`src/rtl/seg7_scan_if.sv`:
```
// Bundle of the signals between a binary-count producer and the 4-digit
// 7-segment scan display.
//
//   value_in : binary value to show (producer -> display)
//   an       : digit enables, active-low, one-hot, an[0] = least significant digit
//   seg      : segments, active-low, seg[0]=a ... seg[6]=g
//   dp       : decimal point, active-low (held off)
//   busy     : binary-to-BCD conversion in progress
//   bcd_out  : committed BCD digits {d3,d2,d1,d0}, 16'hFFFF on overflow
//
// master : the side that supplies value_in and watches the display
// slave  : the display itself
interface seg7_scan_if #(
    parameter int VALUE_W = 14
);
    logic [VALUE_W-1:0] value_in;
    logic [3:0]         an;
    logic [6:0]         seg;
    logic               dp;
    logic               busy;
    logic [15:0]        bcd_out;

    modport master (
        output value_in,
        input  an, seg, dp, busy, bcd_out
    );

    modport slave (
        input  value_in,
        output an, seg, dp, busy, bcd_out
    );
endinterface

```
`src/rtl/seg7_scan_display.sv`:
```
// 4-digit, common-anode, multiplexed 7-segment display driver.
//
// A binary count is converted to BCD by a sequential double-dabble engine
// (one bit per clock). The result is committed to bcd_out in a single edge
// when the conversion finishes, so the scanned digits never show a mix of
// old and new values. A prescaler steps through the four digits, one slot
// of REFRESH_DIV clocks each.
//
// Ports:
//   clk  : system clock, rising edge
//   rst  : asynchronous, active-high reset
//   dsp  : seg7_scan_if.slave
//            value_in (in)  binary value, sampled only while idle
//            an       (out) digit enables, active-low one-hot
//            seg      (out) segments {g..a}, active-low
//            dp       (out) decimal point, held off (1)
//            busy     (out) conversion in progress
//            bcd_out  (out) committed BCD {d3,d2,d1,d0}, 16'hFFFF on overflow
//
// Parameters:
//   VALUE_W     : width of value_in (must match the interface), >= 2
//   REFRESH_DIV : clocks per digit slot, >= 2
//   BLANK_LZ    : 1 = blank leading zeros (digit 0 is never blanked)
module seg7_scan_display #(
    parameter int VALUE_W     = 14,
    parameter int REFRESH_DIV = 100_000,
    parameter bit BLANK_LZ    = 1'b1
) (
    input logic        clk,
    input logic        rst,
    seg7_scan_if.slave dsp
);

    localparam int              PRE_W      = $clog2(REFRESH_DIV);
    localparam int              CNT_W      = $clog2(VALUE_W + 1);
    localparam logic [PRE_W-1:0] PRE_LAST  = PRE_W'(REFRESH_DIV - 1);
    localparam logic [CNT_W-1:0] SHIFT_LAST = CNT_W'(VALUE_W - 1);
    localparam logic [31:0]      MAX_DISP  = 32'd9999;
    localparam logic [15:0]      OVF_BCD   = 16'hFFFF;
    localparam logic [6:0]       SEG_BLANK = 7'h7F;

    typedef enum logic [1:0] {
        IDLE  = 2'd0,
        SHIFT = 2'd1,
        DONE  = 2'd2
    } state_t;

    // ------------------------------------------------------------------
    // Helper functions
    // ------------------------------------------------------------------

    // Double-dabble correction: any BCD nibble of 5 or more gets +3 so that
    // the following left shift carries correctly into the next decade.
    function automatic logic [15:0] dd_adjust(input logic [15:0] b);
        logic [15:0] r;
        r = b;
        for (int i = 0; i < 4; i++) begin
            if (b[4*i +: 4] >= 4'd5) begin
                r[4*i +: 4] = b[4*i +: 4] + 4'd3;
            end
        end
        return r;
    endfunction

    // Active-low {g,f,e,d,c,b,a}. F is the overflow dash; A-E cannot be
    // produced by the converter and are shown blank.
    function automatic logic [6:0] seg_decode(input logic [3:0] n);
        logic [6:0] s;
        case (n)
            4'h0:    s = 7'h40;
            4'h1:    s = 7'h79;
            4'h2:    s = 7'h24;
            4'h3:    s = 7'h30;
            4'h4:    s = 7'h19;
            4'h5:    s = 7'h12;
            4'h6:    s = 7'h02;
            4'h7:    s = 7'h78;
            4'h8:    s = 7'h00;
            4'h9:    s = 7'h10;
            4'hF:    s = 7'h3F;
            default: s = SEG_BLANK;
        endcase
        return s;
    endfunction

    // ------------------------------------------------------------------
    // Conversion state
    // ------------------------------------------------------------------
    state_t             state_q, state_d;
    logic [VALUE_W-1:0] shadow_q;
    logic               first_q;
    logic [VALUE_W-1:0] bin_q;
    logic [15:0]        bcd_q;
    logic [15:0]        bcd_adj;
    logic [CNT_W-1:0]   shift_cnt_q;
    logic               busy_q;
    logic [15:0]        bcd_out_q;
    logic               start;
    logic               ovf;

    // A new conversion is needed after reset (nothing committed yet) or
    // whenever the input differs from the last value converted.
    assign start   = first_q || (dsp.value_in != shadow_q);
    assign bcd_adj = dd_adjust(bcd_q);
    assign ovf     = (32'(shadow_q) > MAX_DISP);

    always_ff @(posedge clk or posedge rst) begin
        if (rst) begin
            state_q <= IDLE;
        end else begin
            state_q <= state_d;
        end
    end

    always_comb begin
        state_d = state_q;
        case (state_q)
            IDLE:    if (start) state_d = SHIFT;
            SHIFT:   if (shift_cnt_q == SHIFT_LAST) state_d = DONE;
            DONE:    state_d = IDLE;
            default: state_d = IDLE;
        endcase
    end

    always_ff @(posedge clk or posedge rst) begin
        if (rst) begin
            shadow_q    <= '0;
            first_q     <= 1'b1;
            bin_q       <= '0;
            bcd_q       <= '0;
            shift_cnt_q <= '0;
            busy_q      <= 1'b0;
            bcd_out_q   <= '0;
        end else begin
            case (state_q)
                IDLE: begin
                    if (start) begin
                        shadow_q    <= dsp.value_in;
                        bin_q       <= dsp.value_in;
                        bcd_q       <= '0;
                        first_q     <= 1'b0;
                        busy_q      <= 1'b1;
                        shift_cnt_q <= '0;
                    end
                end
                SHIFT: begin
                    // {bcd, bin} <<= 1 after the per-nibble correction
                    bcd_q       <= {bcd_adj[14:0], bin_q[VALUE_W-1]};
                    bin_q       <= {bin_q[VALUE_W-2:0], 1'b0};
                    shift_cnt_q <= shift_cnt_q + 1'b1;
                end
                DONE: begin
                    // Single-edge commit keeps the displayed digits coherent.
                    bcd_out_q <= ovf ? OVF_BCD : bcd_q;
                    busy_q    <= 1'b0;
                end
                default: ;
            endcase
        end
    end

    // ------------------------------------------------------------------
    // Digit scan
    // ------------------------------------------------------------------
    logic [PRE_W-1:0] prescaler_q;
    logic [1:0]       digit_idx_q;
    logic [3:0]       an_q;
    logic [6:0]       seg_q;
    logic [3:0]       cur_nib;
    logic             upper_zero;
    logic [6:0]       seg_next;

    // Pattern for the digit about to be shown. upper_zero is true when this
    // digit and every more significant digit are zero; digit 0 never blanks.
    always_comb begin
        cur_nib    = bcd_out_q[{digit_idx_q, 2'b00} +: 4];
        upper_zero = 1'b0;
        case (digit_idx_q)
            2'd1:    upper_zero = (bcd_out_q[15:4]  == 12'h000);
            2'd2:    upper_zero = (bcd_out_q[15:8]  == 8'h00);
            2'd3:    upper_zero = (bcd_out_q[15:12] == 4'h0);
            default: upper_zero = 1'b0;
        endcase
        seg_next = seg_decode(cur_nib);
        if (BLANK_LZ && upper_zero && (bcd_out_q != OVF_BCD)) begin
            seg_next = SEG_BLANK;
        end
    end

    // an and seg are loaded together on the wrap edge, so the enable and the
    // pattern always change in the same cycle and only one digit is ever on.
    // Until the first wrap after reset everything stays dark.
    always_ff @(posedge clk or posedge rst) begin
        if (rst) begin
            prescaler_q <= '0;
            digit_idx_q <= 2'd0;
            an_q        <= 4'b1111;
            seg_q       <= SEG_BLANK;
        end else if (prescaler_q == PRE_LAST) begin
            prescaler_q <= '0;
            digit_idx_q <= digit_idx_q + 2'd1;
            an_q        <= ~(4'b0001 << digit_idx_q);
            seg_q       <= seg_next;
        end else begin
            prescaler_q <= prescaler_q + 1'b1;
        end
    end

    assign dsp.an      = an_q;
    assign dsp.seg     = seg_q;
    assign dsp.dp      = 1'b1;
    assign dsp.busy    = busy_q;
    assign dsp.bcd_out = bcd_out_q;

endmodule
```
`src/flat_wrapper.sv`:
```
// flat-port wrapper written by rule: the top's interface ports become plain ports
module seg7_scan_display_flat 
#(
    parameter int VALUE_W     = 14,
    parameter int REFRESH_DIV = 100_000,
    parameter bit BLANK_LZ    = 1'b1
)
  (clk, rst, dsp_value_in, dsp_an, dsp_seg, dsp_dp, dsp_busy, dsp_bcd_out);
  seg7_scan_if #(.VALUE_W(VALUE_W)) dsp_i ();
  input logic clk;
  input logic rst;
  input wire logic [$bits(dsp_i.value_in)-1:0] dsp_value_in;
  output wire logic [$bits(dsp_i.an)-1:0] dsp_an;
  output wire logic [$bits(dsp_i.seg)-1:0] dsp_seg;
  output wire logic [$bits(dsp_i.dp)-1:0] dsp_dp;
  output wire logic [$bits(dsp_i.busy)-1:0] dsp_busy;
  output wire logic [$bits(dsp_i.bcd_out)-1:0] dsp_bcd_out;
  assign dsp_i.value_in = dsp_value_in;
  assign dsp_an = dsp_i.an;
  assign dsp_seg = dsp_i.seg;
  assign dsp_dp = dsp_i.dp;
  assign dsp_busy = dsp_i.busy;
  assign dsp_bcd_out = dsp_i.bcd_out;
  seg7_scan_display #(.VALUE_W(VALUE_W), .REFRESH_DIV(REFRESH_DIV), .BLANK_LZ(BLANK_LZ)) u_core (.clk(clk), .rst(rst), .dsp(dsp_i));
endmodule
```
`config.mk`:
```
export PLATFORM = ihp-sg13g2
export DESIGN_NAME = seg7_scan_display_flat
export DESIGN_NICKNAME = d
export VERILOG_FILES = /design/src/rtl/seg7_scan_if.sv /design/src/rtl/seg7_scan_display.sv /design/src/flat_wrapper.sv
export SDC_FILE = /design/constraint.sdc
export NUM_CORES = 1
export LEC_CHECK = 0
export BUFFER_PORTS_ARGS = -buffer_cell sg13g2_buf_4
export CAP_MARGIN = 0
export CORE_MARGIN = 22
export CORE_UTILIZATION = 59
export CTS_CLUSTER_DIAMETER = 200
export CTS_CLUSTER_SIZE = 8
export DETAILED_ROUTE_END_ITERATION = 6
export PLACE_DENSITY = 0.89
export SLEW_MARGIN = 20
export SYNTH_ARGS = -nofsm -noshare
export SYNTH_HDL_FRONTEND = slang
export SYNTH_SLANG_ARGS = --single-unit
```
`constraint.sdc`:
```
create_clock -name clk -period 3.04 [get_ports clk]
set_clock_uncertainty 0.2 [all_clocks]
set_input_delay 0.608 -clock clk [delete_from_list [all_inputs] [get_ports clk]]
set_output_delay 0.608 -clock clk [all_outputs]
set_load 0.01 [all_outputs]
```
==> out/results.txt, run 1 <==
For the Yosys warning count, the log shows 1. The area of the core region came out at 14690 sq um. The remaining global-route overflow is 0, and the leakage power figure is 374.9 nW. Synthesis produced a netlist with a net count of 488. Setup repair after global routing left no endpoint under its margin.

After clock tree synthesis, the clock-pin slew on the worst setup and hold paths is 0.04 ns. By area the synthesized netlist is led by dfrbpq_1, mux2_1, xnor2_1. From bottom edge to top edge, the die measures 166.0 um. For the synthesized instance count, the log shows 472. The tools report the final number of max-transition violations as 0. Counting cells, the worst reg-to-reg path comes to 7. The number of DRC markers in iteration 0 came out at 192.

The pre-antenna-repair detailed-routing pass consisted of 4 iterations. The worst path needs 1.975 ns of the cycle, external delays included. The largest stage delay on the critical path was 0.24 ns; the number of synthesized register bits was 98. The synthesized netlist contains 32 unique library cells. Before CTS, the worst setup slack after placement is 0.7422 ns.

The count of nets left with antenna violations once routing finished came out at 0. For this block, wires on Metal2 add up to 8137 um. The post-route setup TNS is 0 ns, and the top-area cell type share of the netlist area is 54.71%.

For the largest net degree at the start of global routing, the log shows 17. The logs give 3529 for the via count of the first global-routing pass and 45 for the number of placed I/O pins. Category of the most critical setup path: primary input to register.

Including well taps, the total number of placed cells is 526. The routed layout has 3619 vias. Along the worst path, the maximum fanout reaches 7. The clock passes through at most 2 buffers. The Metal4 routed wirelength is 571 um.

Following the worst setup path forward leads to its endpoint at u_core.bin_q[12]. Measured against its own limit, the worst slew margin works out to 82.47%. The achievable clock frequency is 506.4 MHz. The initial antenna violation count was 0; the average via count per standard cell was 6.497.

The number of hold violations in the final report was 0. In this run the critical register-to-register path is launched from u_core.shadow_q[8]. The number of tapcells was 0.

TritonCTS built the clock tree. The tools report the sequential element share of the synthesized area as 54.71%. The run gives 1 as the max-fanout violation count.

The worst-case IR drop observed on VDD is 0.008834 V. Utilization after layout: 67.14%. Walking the worst path, the cells encountered are buf_4 -> xnor2_1 -> nand4_1 -> nor4_2 -> a21oi_1 -> buf_1 -> buf_1 -> mux2_1.

The count of buffers from port buffering is 43. Once the floorplan was initialized, standard cells occupied 59.75% of the core. In the finished design, the share of the clock period the worst path needs comes to 64.96%. The final reports fail on fanout limit. In the post-route analysis, the smallest setup slack over all paths is 1.065 ns.

In this run the worst hold path is classified as register to register. In this run the horizontal extent of the chip is 166.0 um. The critical path required time is 3.06 ns, and the source-to-sink clock delay at the later pin of the worst-skew pair is 0.34 ns. Post-CTS repair changed the size of 0 cells. In the final layout, the multi-input gates occupy 3386 sq um. At the end of routability-driven placement, the weighted congestion stood at 0.5118. The startpoint of the worst setup timing path was dsp_value_in[1]. Nature of the critical path endpoint: a register. The transition at the pin with the smallest max-transition slack is 0.4396 ns.

The count of buffers added by post-CTS timing repair for setup came out at 0. The logs give 625 for the number of filler cells placed in the layout and 0 for the number of design rule violations left after detail routing. Summed over all nets, the half-perimeter wirelength after detailed placement is 11270 um.

In this run, post-CTS hold repair placed 0 buffers. The finished layout holds 557 standard cells, fillers aside. Total clock sinks: 98.

Data arrives at the worst endpoint at 1.99 ns. The logs give 561 for the number of nets at the end of the flow and 8776 sq um for the mapped cell area. Clock tree synthesis inserted a total of 17 buffers. The run finished, with violations left. The total wire length after detailed routing was 14440 um. The slowest stage of the critical path is the a21oi_1 cell. Of all cell types, the one taking the most synthesized area is dfrbpq_1.

The tools report the sort of element at the start of the critical path as a primary input. The floorplan has 32 rows. After detailed routing, the Metal3 layer carries 5733 um of wire.

Dividing the detail-routed wire length by the instance count gives 25.93 um. The floorplan step defined a die boundary enclosing 27540 sq um. Area occupied by registers: 4801 sq um.

The cell sitting at the root of the clock tree is a buf_4. The repair_antennas step left the layout with diodes totalling 0. The number of maximum-capacitance violations is 0, and the wire length of the first global-routing pass is 23070 um.

The final setup violation count is 0. The most numerous cell type found on the critical path is buf_1. The global router's overall resource usage came out at 7.192%. The tools report the endpoint of the lowest-slack register-to-register path as u_core.bin_q[12]. The power density over the cells is 437.0 nW/um^2.

A synthesized cell averages 18.59 sq um. In this run the register-to-register setup slack is 1.18 ns. The total design power is 4.310 mW.

The layout-stage area growth over the synthesis result was 12.38%; the maximum level of the CTS H-tree was 4. Share of layout cells above drive strength 1: 11.49%.
## worst min path at each step
stage                                from                     to  slack (ns)  cells past startpoint
floorplan           u_core.prescaler_q[4]  u_core.prescaler_q[4]        0.06                      1
global placement    u_core.prescaler_q[3]  u_core.prescaler_q[3]        0.07                      1
detailed placement  u_core.prescaler_q[3]  u_core.prescaler_q[3]        0.08                      1
CTS                      u_core.dsp.an[2]       u_core.dsp.an[2]        0.09                      2
global route        u_core.prescaler_q[3]  u_core.prescaler_q[3]         0.1                      1
finish                   u_core.dsp.an[2]       u_core.dsp.an[2]        0.09                      2
## Yosys cell counts (all sizes together)
library cell,instances
a21o,12
a21oi,19
a22oi,17
and2,7
and3,2
and4,1
buf,25
dfrbpq,98
inv,58
mux2,43
mux4,4
nand2,26
nand2b,3
nand3,8
nand3b,2
nand4,10
nor2,36
nor2b,3
nor3,10
nor4,8
o21ai,38
or2,4
or4,1
tiehi,1
xnor2,33
xor2,3
## cell usage in the layout, fill, tap and decap left out
| cell | instances |
|---|---|
| nor2b_1 | 3 |
| nand4_1 | 10 |
| a21oi_1 | 19 |
| and3_1 | 2 |
| nor2_2 | 1 |
| tiehi | 1 |
| nand3b_1 | 2 |
| nor3_2 | 1 |
| a21o_1 | 12 |
| inv_1 | 72 |
| buf_4 | 44 |
| nor3_1 | 9 |
| xnor2_1 | 33 |
| mux4_1 | 4 |
| buf_8 | 16 |
| o21ai_1 | 38 |
| or2_1 | 4 |
| or4_1 | 1 |
| nand2b_1 | 3 |
| and2_1 | 7 |
| buf_1 | 36 |
| mux2_1 | 43 |
| and4_1 | 1 |
| nand3_1 | 8 |
| nor2_1 | 35 |
| nor4_2 | 2 |
| nor4_1 | 6 |
| dfrbpq_1 | 98 |
| xor2_1 | 3 |
| nand2_1 | 26 |
| a22oi_1 | 17 |
## power breakdown
part | total [mW] | switching [mW] | internal (mW)
logic | 1.08 | 0.522 | 0.561
registers | 2.50 | 0.222 | 2.28
clock network | 0.728 | 0.317 | 0.411
## routing by layer
metal / GRT usage, % / vias up / part of all wire, %
Metal2: 20.08 / 1676 / 56
Metal5: 0 / - / 0
Metal1: - / 1826 / -
Metal3: 9.893 / 117 / 40
Metal4: 0.04885 / 0 / 4.0
## sequential cells by signal (all words and copies together) (netlist names), 4 cells and up
name and flops:
u_core.bcd_q 16, u_core.dsp.bcd_out 16, u_core.dsp.an 4, u_core.shadow_q 14, u_core.dsp.seg 7, u_core.shift_cnt_q 4, u_core.prescaler_q 17, u_core.bin_q 14
## cells by family after synthesis
logic type	after synthesis	share of synthesized area, %
simple gates	121	12.26
flops	98	54.71
compound gates	86	9.731
buf+inv	83	6.637
mux	47	10.63
xor+xnor	36	5.955
other cells	1	0.08270
## area by class of cell
class                      instances  share of cell area (%)
sequential                        98                   48.68
tie                                1                 0.07358
clock inverter                    14                  0.7726
multi-input combinational        290                   34.33
clock buffer                      17                   3.974
inverter                          58                   3.201
timing repair buffer              79                   8.977
## critical path: cells and delay by family
kind | cells | cell delay, ns
buf+inv | 3 | 0.47
simple gates | 2 | 0.41
compound gates | 1 | 0.24
mux | 1 | 0.17
xor+xnor | 1 | 0.09
## metrics by stage
stage	hold slack (ns)	instance area, sq um
2_1_floorplan	0.06046	8776
3_3_place_gp	0.07285	9395
3_5_place_dp	0.07688	9395
4_1_cts	0.09351	9863
5_1_grt	0.09672	9863
6_report	0.09017	9863
(Power assumes the default switching activity.)
==> run 2: changes to the inputs <==
==> constraint.sdc (replaced) <==
create_clock -name clk -period 2 [get_ports clk]
set_clock_uncertainty 0.2 [all_clocks]
set_input_delay 0.4 -clock clk [delete_from_list [all_inputs] [get_ports clk]]
set_output_delay 0.4 -clock clk [all_outputs]
set_load 0.01 [all_outputs]
==> run 2 against run 1 <==
First-iteration DRC count is 18% higher. The run still ends with fanout limit unresolved. Non-clock buffer count is 5 higher. Critical path depth decreased by 3. Sequential cell count unchanged. Largest power group unchanged. Via count is 0.97% lower. Clock power is 52% higher. Hold slack worse by 0.026 ns. Global-route usage is 0.21 points higher. Die area did not move.
==> out/results.txt, run 2 (same netlist as run 1, synthesis figures left out) <==
The flow ran to the end, but the final reports show violations. The checks that failed: fanout limit. The cell at the root of the clock tree was buf_4.

Floorplan die area: 27540 sq um (unchanged). The leakage power figure is 365.5 nW (-2.5%). In this run the critical register-to-register path is captured at u_core.dsp.seg[3]. The max-fanout violation count was 1 (unchanged); the utilization after layout was 67.44% (+0.30 points).

The final setup violation count came out at 0 (unchanged). Post-route setup TNS: 0 ns (unchanged). Effective utilization at floorplan: 59.75% (unchanged). Static timing analysis puts the maximum clock frequency at 570.2 MHz. The number of detailed-routing iterations run before antenna repair came out at 4 (unchanged). The run gives 0.34 ns (about the same) as the source-to-sink clock delay at the later pin of the worst-skew pair. For the number of filler cells placed in the layout, the log shows 655 (+4.8%). The CTS clock-pin slew for the worst setup and hold paths was 0.04 ns (about the same); the number of DRC markers in iteration 0 was 227 (+18%). The tools report the reg-to-reg startpoint as u_core.prescaler_q[1]. The average wire length per cell after detail routing came out at 26.13 um (+0.76%). The power density over the cells came out at 663.9 nW/um^2 (+52%). Number of buffers inserted during clock tree synthesis: 17 (unchanged). Nature of the critical path endpoint: a register. The tools report the maximum ir drop on the vdd rail as 0.006131 V (-31%).

The maximum level of the CTS H-tree is 4 (unchanged), and the number of diodes added for antenna fixing is 0 (unchanged). Number of flip-flops in the largest register: 17 (unchanged). The routed length on Metal3 is 5571 um (-2.8%), and the Metal4 routed wirelength is 479 um (-16%). The tools report the total clock sinks as 98 (unchanged). The area of the core region came out at 14690 sq um (unchanged). Setup repair after global routing left no endpoint under its margin. The initial antenna violation count was 0 (unchanged); the count of buffers from port buffering was 43 (unchanged). The logs give 6.577 mW (+53%) for the total design power and 0 (unchanged) for the number of maximum-capacitance violations.

The via count of the first global-routing pass came out at 3660 (+3.7%). For the placed instance count, the log shows 531 (+0.95%). The worst relative slew slack came out at 84.73% (+2.3 points). The wire length of the first global-routing pass is 23670 um (+2.6%). For the remaining global-route overflow, the log shows 0 (unchanged).

The tools report the post-detailed-route count of antenna-violating nets as 0 (unchanged). Half-perimeter wire length after placement: 11160 um (-0.93%). The run gives 7.397% (+0.21 points) as the global router's overall resource usage.

Type of the worst min-delay path: primary input to register. The maximum buffer depth of the clock tree is 2 (unchanged), and the critical path required time is 2.02 ns (-1.04 ns). The number of hold violations in the final report was 0 (unchanged). The category of the most critical setup path is register to register.

In the layout the commonest cells are dfrbpq_1, inv_1, buf_4. Top register by number of flip-flops: u_core.prescaler_q. The startpoint identified for the worst hold timing path is dsp_value_in[4]. The logs give 0 (unchanged) for the count of buffers added by post-CTS timing repair for setup and 0 (unchanged) for the number of tapcells. The worst setup path is launched from a register. The routed length on Metal2 was 8632 um (+6.1%). Leaving out fill and tap cells, the most frequent cell in the layout is dfrbpq_1. The final critical path takes up 87.68% of the cycle. The count of placed standard cells in the final layout, fillers left out was 562 (+0.90%); the die extent in x was 166.0 um (unchanged). The total via count in the routed design came out at 3584 (-0.97%). The minimum clock period came out at 1.754 ns. The number of design rule violations left after detail routing is 0 (unchanged). For the final RePlAce weighted congestion, the log shows 0.5108 (-0.20%).

The logs give 0 (unchanged) for the number of buffers inserted by hold repair at cts and 0 (unchanged) for the final number of max-transition violations. The tools report the site row count as 32 (unchanged). The depth of the worst register-to-register path is 5 (-2). The transition at the pin with the smallest max-transition slack was 0.3828 ns (-0.05674 ns). The path with the worst hold slack has its endpoint at u_core.shadow_q[4]. The cell depth of the worst hold path works out to 2 (unchanged). The tools report the critical path data arrival time as 1.77 ns (-0.22 ns). Largest net degree at the start of global routing: 17 (unchanged). From synthesis to final layout, the design area changed by 12.88%. Vertical extent of the die: 166.0 um (unchanged).

The number of nets at the end of the flow is 566 (+0.89%). The run gives 0.25 ns (-0.93 ns) as the slack of the worst reg-to-reg path. The total wire length after detailed routing is 14680 um (+1.7%). The average via count per standard cell works out to 6.377 (-1.8%). The worst hold slack across all endpoints came out at 0.06466 ns (-0.02551 ns). The share of layout cells above drive strength 1 came out at 12.10% (+0.61 points). The logs give 45 (unchanged) for the number of placed I/O pins and 0 (unchanged) for the number of instances resized during post-cts repair.

TritonCTS built the clock tree. The maximum net fanout on the critical path was 6 (-1).
==> run 2: changes by cell type in the layout (fill, tap and decap cells not counted) <==
cell,change
buf_2,+3
buf_1,+2
inv_2,+1
inv_1,-1
==> run 2: critical path, cell delays in order, from the launching register on <==
cell and delay, ns:
dfrbpq_1 0.23, nand4_1 0.26, nor2_2 0.20, nand4_1 0.37
nor4_2 0.23, a21o_1 0.15
==> run 2: final cells by class <==
cell class | instances | area, sq um | area share, %
clock buffer | 17 | 391.9 | 3.956
sequential | 98 | 4801 | 48.46
tie | 1 | 7.258 | 0.07326
timing repair buffer | 84 | 927.2 | 9.359
inverter | 58 | 317.5 | 3.205
multi-input combinational | 290 | 3386 | 34.18
clock inverter | 14 | 76.20 | 0.7692
==> run 2: metrics by stage <==
stage / setup WS [ns] / instance area [sq um]
floorplan: 0.3356 / 8778
global placement: 0.2110 / 9439
detailed placement: 0.1306 / 9439
CTS: 0.2733 / 9907
global route: 0.1301 / 9907
finish: 0.2464 / 9907
==> run 2: worst max path at each step <==
stage / cells after the start / end / startpoint
floorplan: 1 / u_core.bcd_q[0] / rst
CTS: 5 / u_core.dsp.seg[3] / u_core.prescaler_q[1]
detailed placement: 8 / u_core.bcd_q[2] / dsp_value_in[8]
finish: 5 / u_core.dsp.seg[3] / u_core.prescaler_q[1]
global route: 5 / u_core.dsp.seg[3] / u_core.prescaler_q[0]
global placement: 8 / u_core.bcd_q[5] / dsp_value_in[8]
==> run 2: power breakdown <==
part | switching, mW | internal [mW] | total (mW)
clock network | 0.489 | 0.625 | 1.11
registers | 0.336 | 3.46 | 3.80
logic | 0.808 | 0.857 | 1.67
==> run 2: per-layer routing <==
metal / vias to the layer above / global-route usage (%) / share of wire, %
Metal5: - / 0 / 0
Metal1: 1845 / - / -
Metal2: 1644 / 20.94 / 59
Metal4: 0 / 0.03257 / 3.3
Metal3: 95 / 9.968 / 38
==> run 3: changes to the inputs <==
--- a/config.mk
+++ b/config.mk
@@ -9,6 +9,7 @@
 export CAP_MARGIN = 0
 export CORE_MARGIN = 22
 export CORE_UTILIZATION = 59
+export CTS_BUF_LIST = sg13g2_buf_8 sg13g2_buf_16
 export CTS_CLUSTER_DIAMETER = 200
 export CTS_CLUSTER_SIZE = 8
 export DETAILED_ROUTE_END_ITERATION = 6
==> run 3 against run 2 <==
The flow still finishes with violations (fanout limit). Die area is the same. Sequential cell count is the same. Routed wire length grew 5.4%. First-iteration DRC count shrank 2.2%. Sequential power is essentially flat. Critical path depth is the same. Global-route usage grew 0.40 points. Setup slack gained 0.037 ns. Utilization grew 2.4 points. Largest cell class unchanged.
==> out/results.txt, run 3 (same netlist as run 1, synthesis figures left out) <==
The flow ran to the end, but the final reports show violations. The final reports fail on fanout limit. The logs give 566 (unchanged) for the number of nets at the end of the flow and 5.542 mW (+12%) for the internal power contribution. The net switching power figure came out at 1.765 mW (+8.1%). Critical path data arrival time: 1.69 ns (-0.08 ns). The number of design rule violations left after detail routing was 0 (unchanged). TritonCTS built the clock tree. The tools report the post-route setup TNS as 0 ns (unchanged). The most critical setup path has its startpoint at u_core.prescaler_q[1].

The global router's overall resource usage came out at 7.797% (+0.40 points). The wire length of the first global-routing pass was 24850 um (+5.0%); the combinational cell fraction of total power was 23.1% (-2.2 points). The achievable clock frequency is 582.4 MHz (+2.1%), and the worst path buffer plus inverter count is 0 (unchanged). The die extent in x was 166.0 um (unchanged).

Walking the worst path, the cells encountered are nand4_1 -> nor2_2 -> nand4_1 -> nor4_2 -> a21o_1. Final setup violation count: 0 (unchanged). The floorplan die area is 27540 sq um (unchanged). Max-fanout violation count: 1 (unchanged). The half-perimeter wire length after placement is 11160 um (unchanged), and the number of buffers inserted during clock tree synthesis is 17 (unchanged). For the area of the core region, the log shows 14690 sq um (unchanged). The number of detailed-routing iterations run before antenna repair is 4 (unchanged), and the CTS clock-pin slew for the worst setup and hold paths is 0.03 ns (about the same).

The via count of the first global-routing pass is 3706 (+1.3%), and the leakage power figure is 356.7 nW (-2.4%). The worst hold path begins at u_core.state_q[1]. STA classifies the critical path startpoint as a register.

For the number of filler cells placed in the layout, the log shows 616 (-6.0%). The minimum clock period is 1.717 ns (-0.03670 ns). The post-detailed-route count of antenna-violating nets is 0 (unchanged), and the final number of max-transition violations is 0 (unchanged).

The maximum level of the CTS H-tree is 4 (unchanged), and the number of DRC markers in iteration 0 is 222 (-2.2%). The number of flip-flops in the largest register works out to 17 (unchanged). The tools report the total clock sinks as 98 (unchanged). The effective utilization at floorplan was 59.75% (unchanged); the clock network fraction of total power was 24.7% (+7.8 points). STA classifies the critical path endpoint as a register. Transition at the pin with the smallest max-transition slack: 0.3658 ns (-0.01703 ns).

The final RePlAce weighted congestion is 0.5108 (unchanged). The share of layout cells above drive strength 1 is 12.10% (unchanged), and the number of hold violations in the final report is 0 (unchanged). The library cells used most frequently in the layout, excluding fill and tap cells, are dfrbpq_1, inv_1, mux2_1, buf_4. For the total wire length after detailed routing, the log shows 15480 um (+5.4%). The power density over the cells was 712.0 nW/um^2 (+7.2%). The tools report the number of buffers inserted by hold repair at cts as 0 (unchanged). For the sequential power share, the log shows 52.2% (-5.5 points).

Setup repair after global routing left no endpoint under its margin. The run gives 1.97 ns (-0.05 ns) as the critical path required time. For the remaining global-route overflow, the log shows 0 (unchanged).

The top register by number of flip-flops is u_core.prescaler_q. The largest net degree at the start of global routing is 17 (unchanged), and the average wire length per cell after detail routing is 27.55 um (+5.4%). The tools report the worst relative slew slack as 85.41% (+0.68 points). The most common cell after layout, fill and taps aside is dfrbpq_1.

The maximum net fanout on the critical path is 6 (unchanged), and the total via count in the routed design is 3700 (+3.2%). The number of diodes added for antenna fixing was 0 (unchanged). For the number of placed I/O pins, the log shows 45 (unchanged). The tree is rooted in a buf_8. The run gives 0 (unchanged) as the count of buffers added by post-CTS timing repair for setup. The cell with the biggest individual delay on the critical path is nand4_1. Initial antenna violation count: 0 (unchanged). The min-delay analysis places its worst path in the category register to register.

The most numerous cell type found on the critical path is nand4_1. Largest stage delay on the critical path: 0.34 ns (-0.03 ns). For the number of instances resized during post-cts repair, the log shows 0 (unchanged). The maximum buffer depth of the clock tree is 2 (unchanged). The average via count per standard cell is 6.584 (+3.2%), and the area occupied by registers is 4801 sq um (unchanged). Switching share of total power: 24.16% (-0.68 points). The kind of cell with the highest combined delay along the critical path is simple AND/OR/NAND/NOR gates. The startpoint identified for the worst register-to-register timing path is u_core.prescaler_q[1]. The count of placed standard cells in the final layout, fillers left out came out at 562 (unchanged). The run gives 0 (unchanged) as the number of tapcells.

Maximum ir drop on the vdd rail: 0.007124 V (+16%). The critical path is of the register to register type. The source-to-sink clock delay at the later pin of the worst-skew pair is 0.30 ns (-0.04 ns).

The vertical extent of the die came out at 166.0 um (unchanged). Site row count: 32 (unchanged). The final critical-path share of the clock period is 85.85% (-1.8 points), and the layout-stage area growth over the synthesis result is 16.95%. Placed instance count: 531 (unchanged). The worst hold slack across all endpoints came out at 0.08368 ns (+0.01902 ns). The number of maximum-capacitance violations was 0 (unchanged); the count of buffers from port buffering was 43 (unchanged). The area used by multi-input combinational logic was 3386 sq um (unchanged).
[run 3: cell types whose count changed in the layout (fill, tap and decap cells not counted)]
cell and change:
buf_16 +16, buf_4 -1, buf_8 -15
[run 3: power by group through the flow]
| stage | sequential [mW] | clock, mW | combinational, mW |
|---|---|---|---|
| finish | 3.81 | 1.81 | 1.69 |
| global route | 3.86 | 1.90 | 1.84 |
| CTS | 3.81 | 1.83 | 1.68 |
| detailed placement | 3.82 | 0 | 1.64 |
| global placement | 3.80 | 0 | 1.56 |
| floorplan | 3.73 | 0 | 1.17 |
[run 3: final cells by class]
cell class,count,share of cell area (%)
inverter,58,3.094
clock inverter,14,0.7424
timing repair buffer,84,9.033
sequential,98,46.77
multi-input combinational,290,32.99
clock buffer,17,7.301
tie,1,0.07071
[run 3: path summary, 6_finish.rpt]
kind                       cells past startpoint  slack [ns]                     to
max in group asynchronous                      4        0.93      u_core.state_q[0]
min in group asynchronous                      2        0.15  u_core.prescaler_q[0]
hold / removal                                 1        0.08      u_core.state_q[1]
hold reg to reg                                1        0.08      u_core.state_q[1]
setup / recovery                               5        0.28      u_core.dsp.seg[3]
setup reg to reg                               5        0.28      u_core.dsp.seg[3]
[run 3: per-layer routing]
metal,GRT usage (%),vias up,routed length [um]
Metal4,0.1466,8,764
Metal3,10.19,132,5891
Metal5,0,-,48
Metal2,22.37,1707,8779
Metal1,-,1853,-
[run 3: through the flow]
stage          area, sq um  utilization (%)  power (mW)  setup slack, ns
4_1_cts              10260            69.87       7.318           0.2747
2_1_floorplan         8778                -       4.905           0.3356
5_1_grt              10260            69.87       7.606           0.1208
3_3_place_gp          9439            64.25       5.357           0.2110
6_report             10260            69.87       7.308           0.2831
3_5_place_dp          9439            64.25       5.463           0.1306
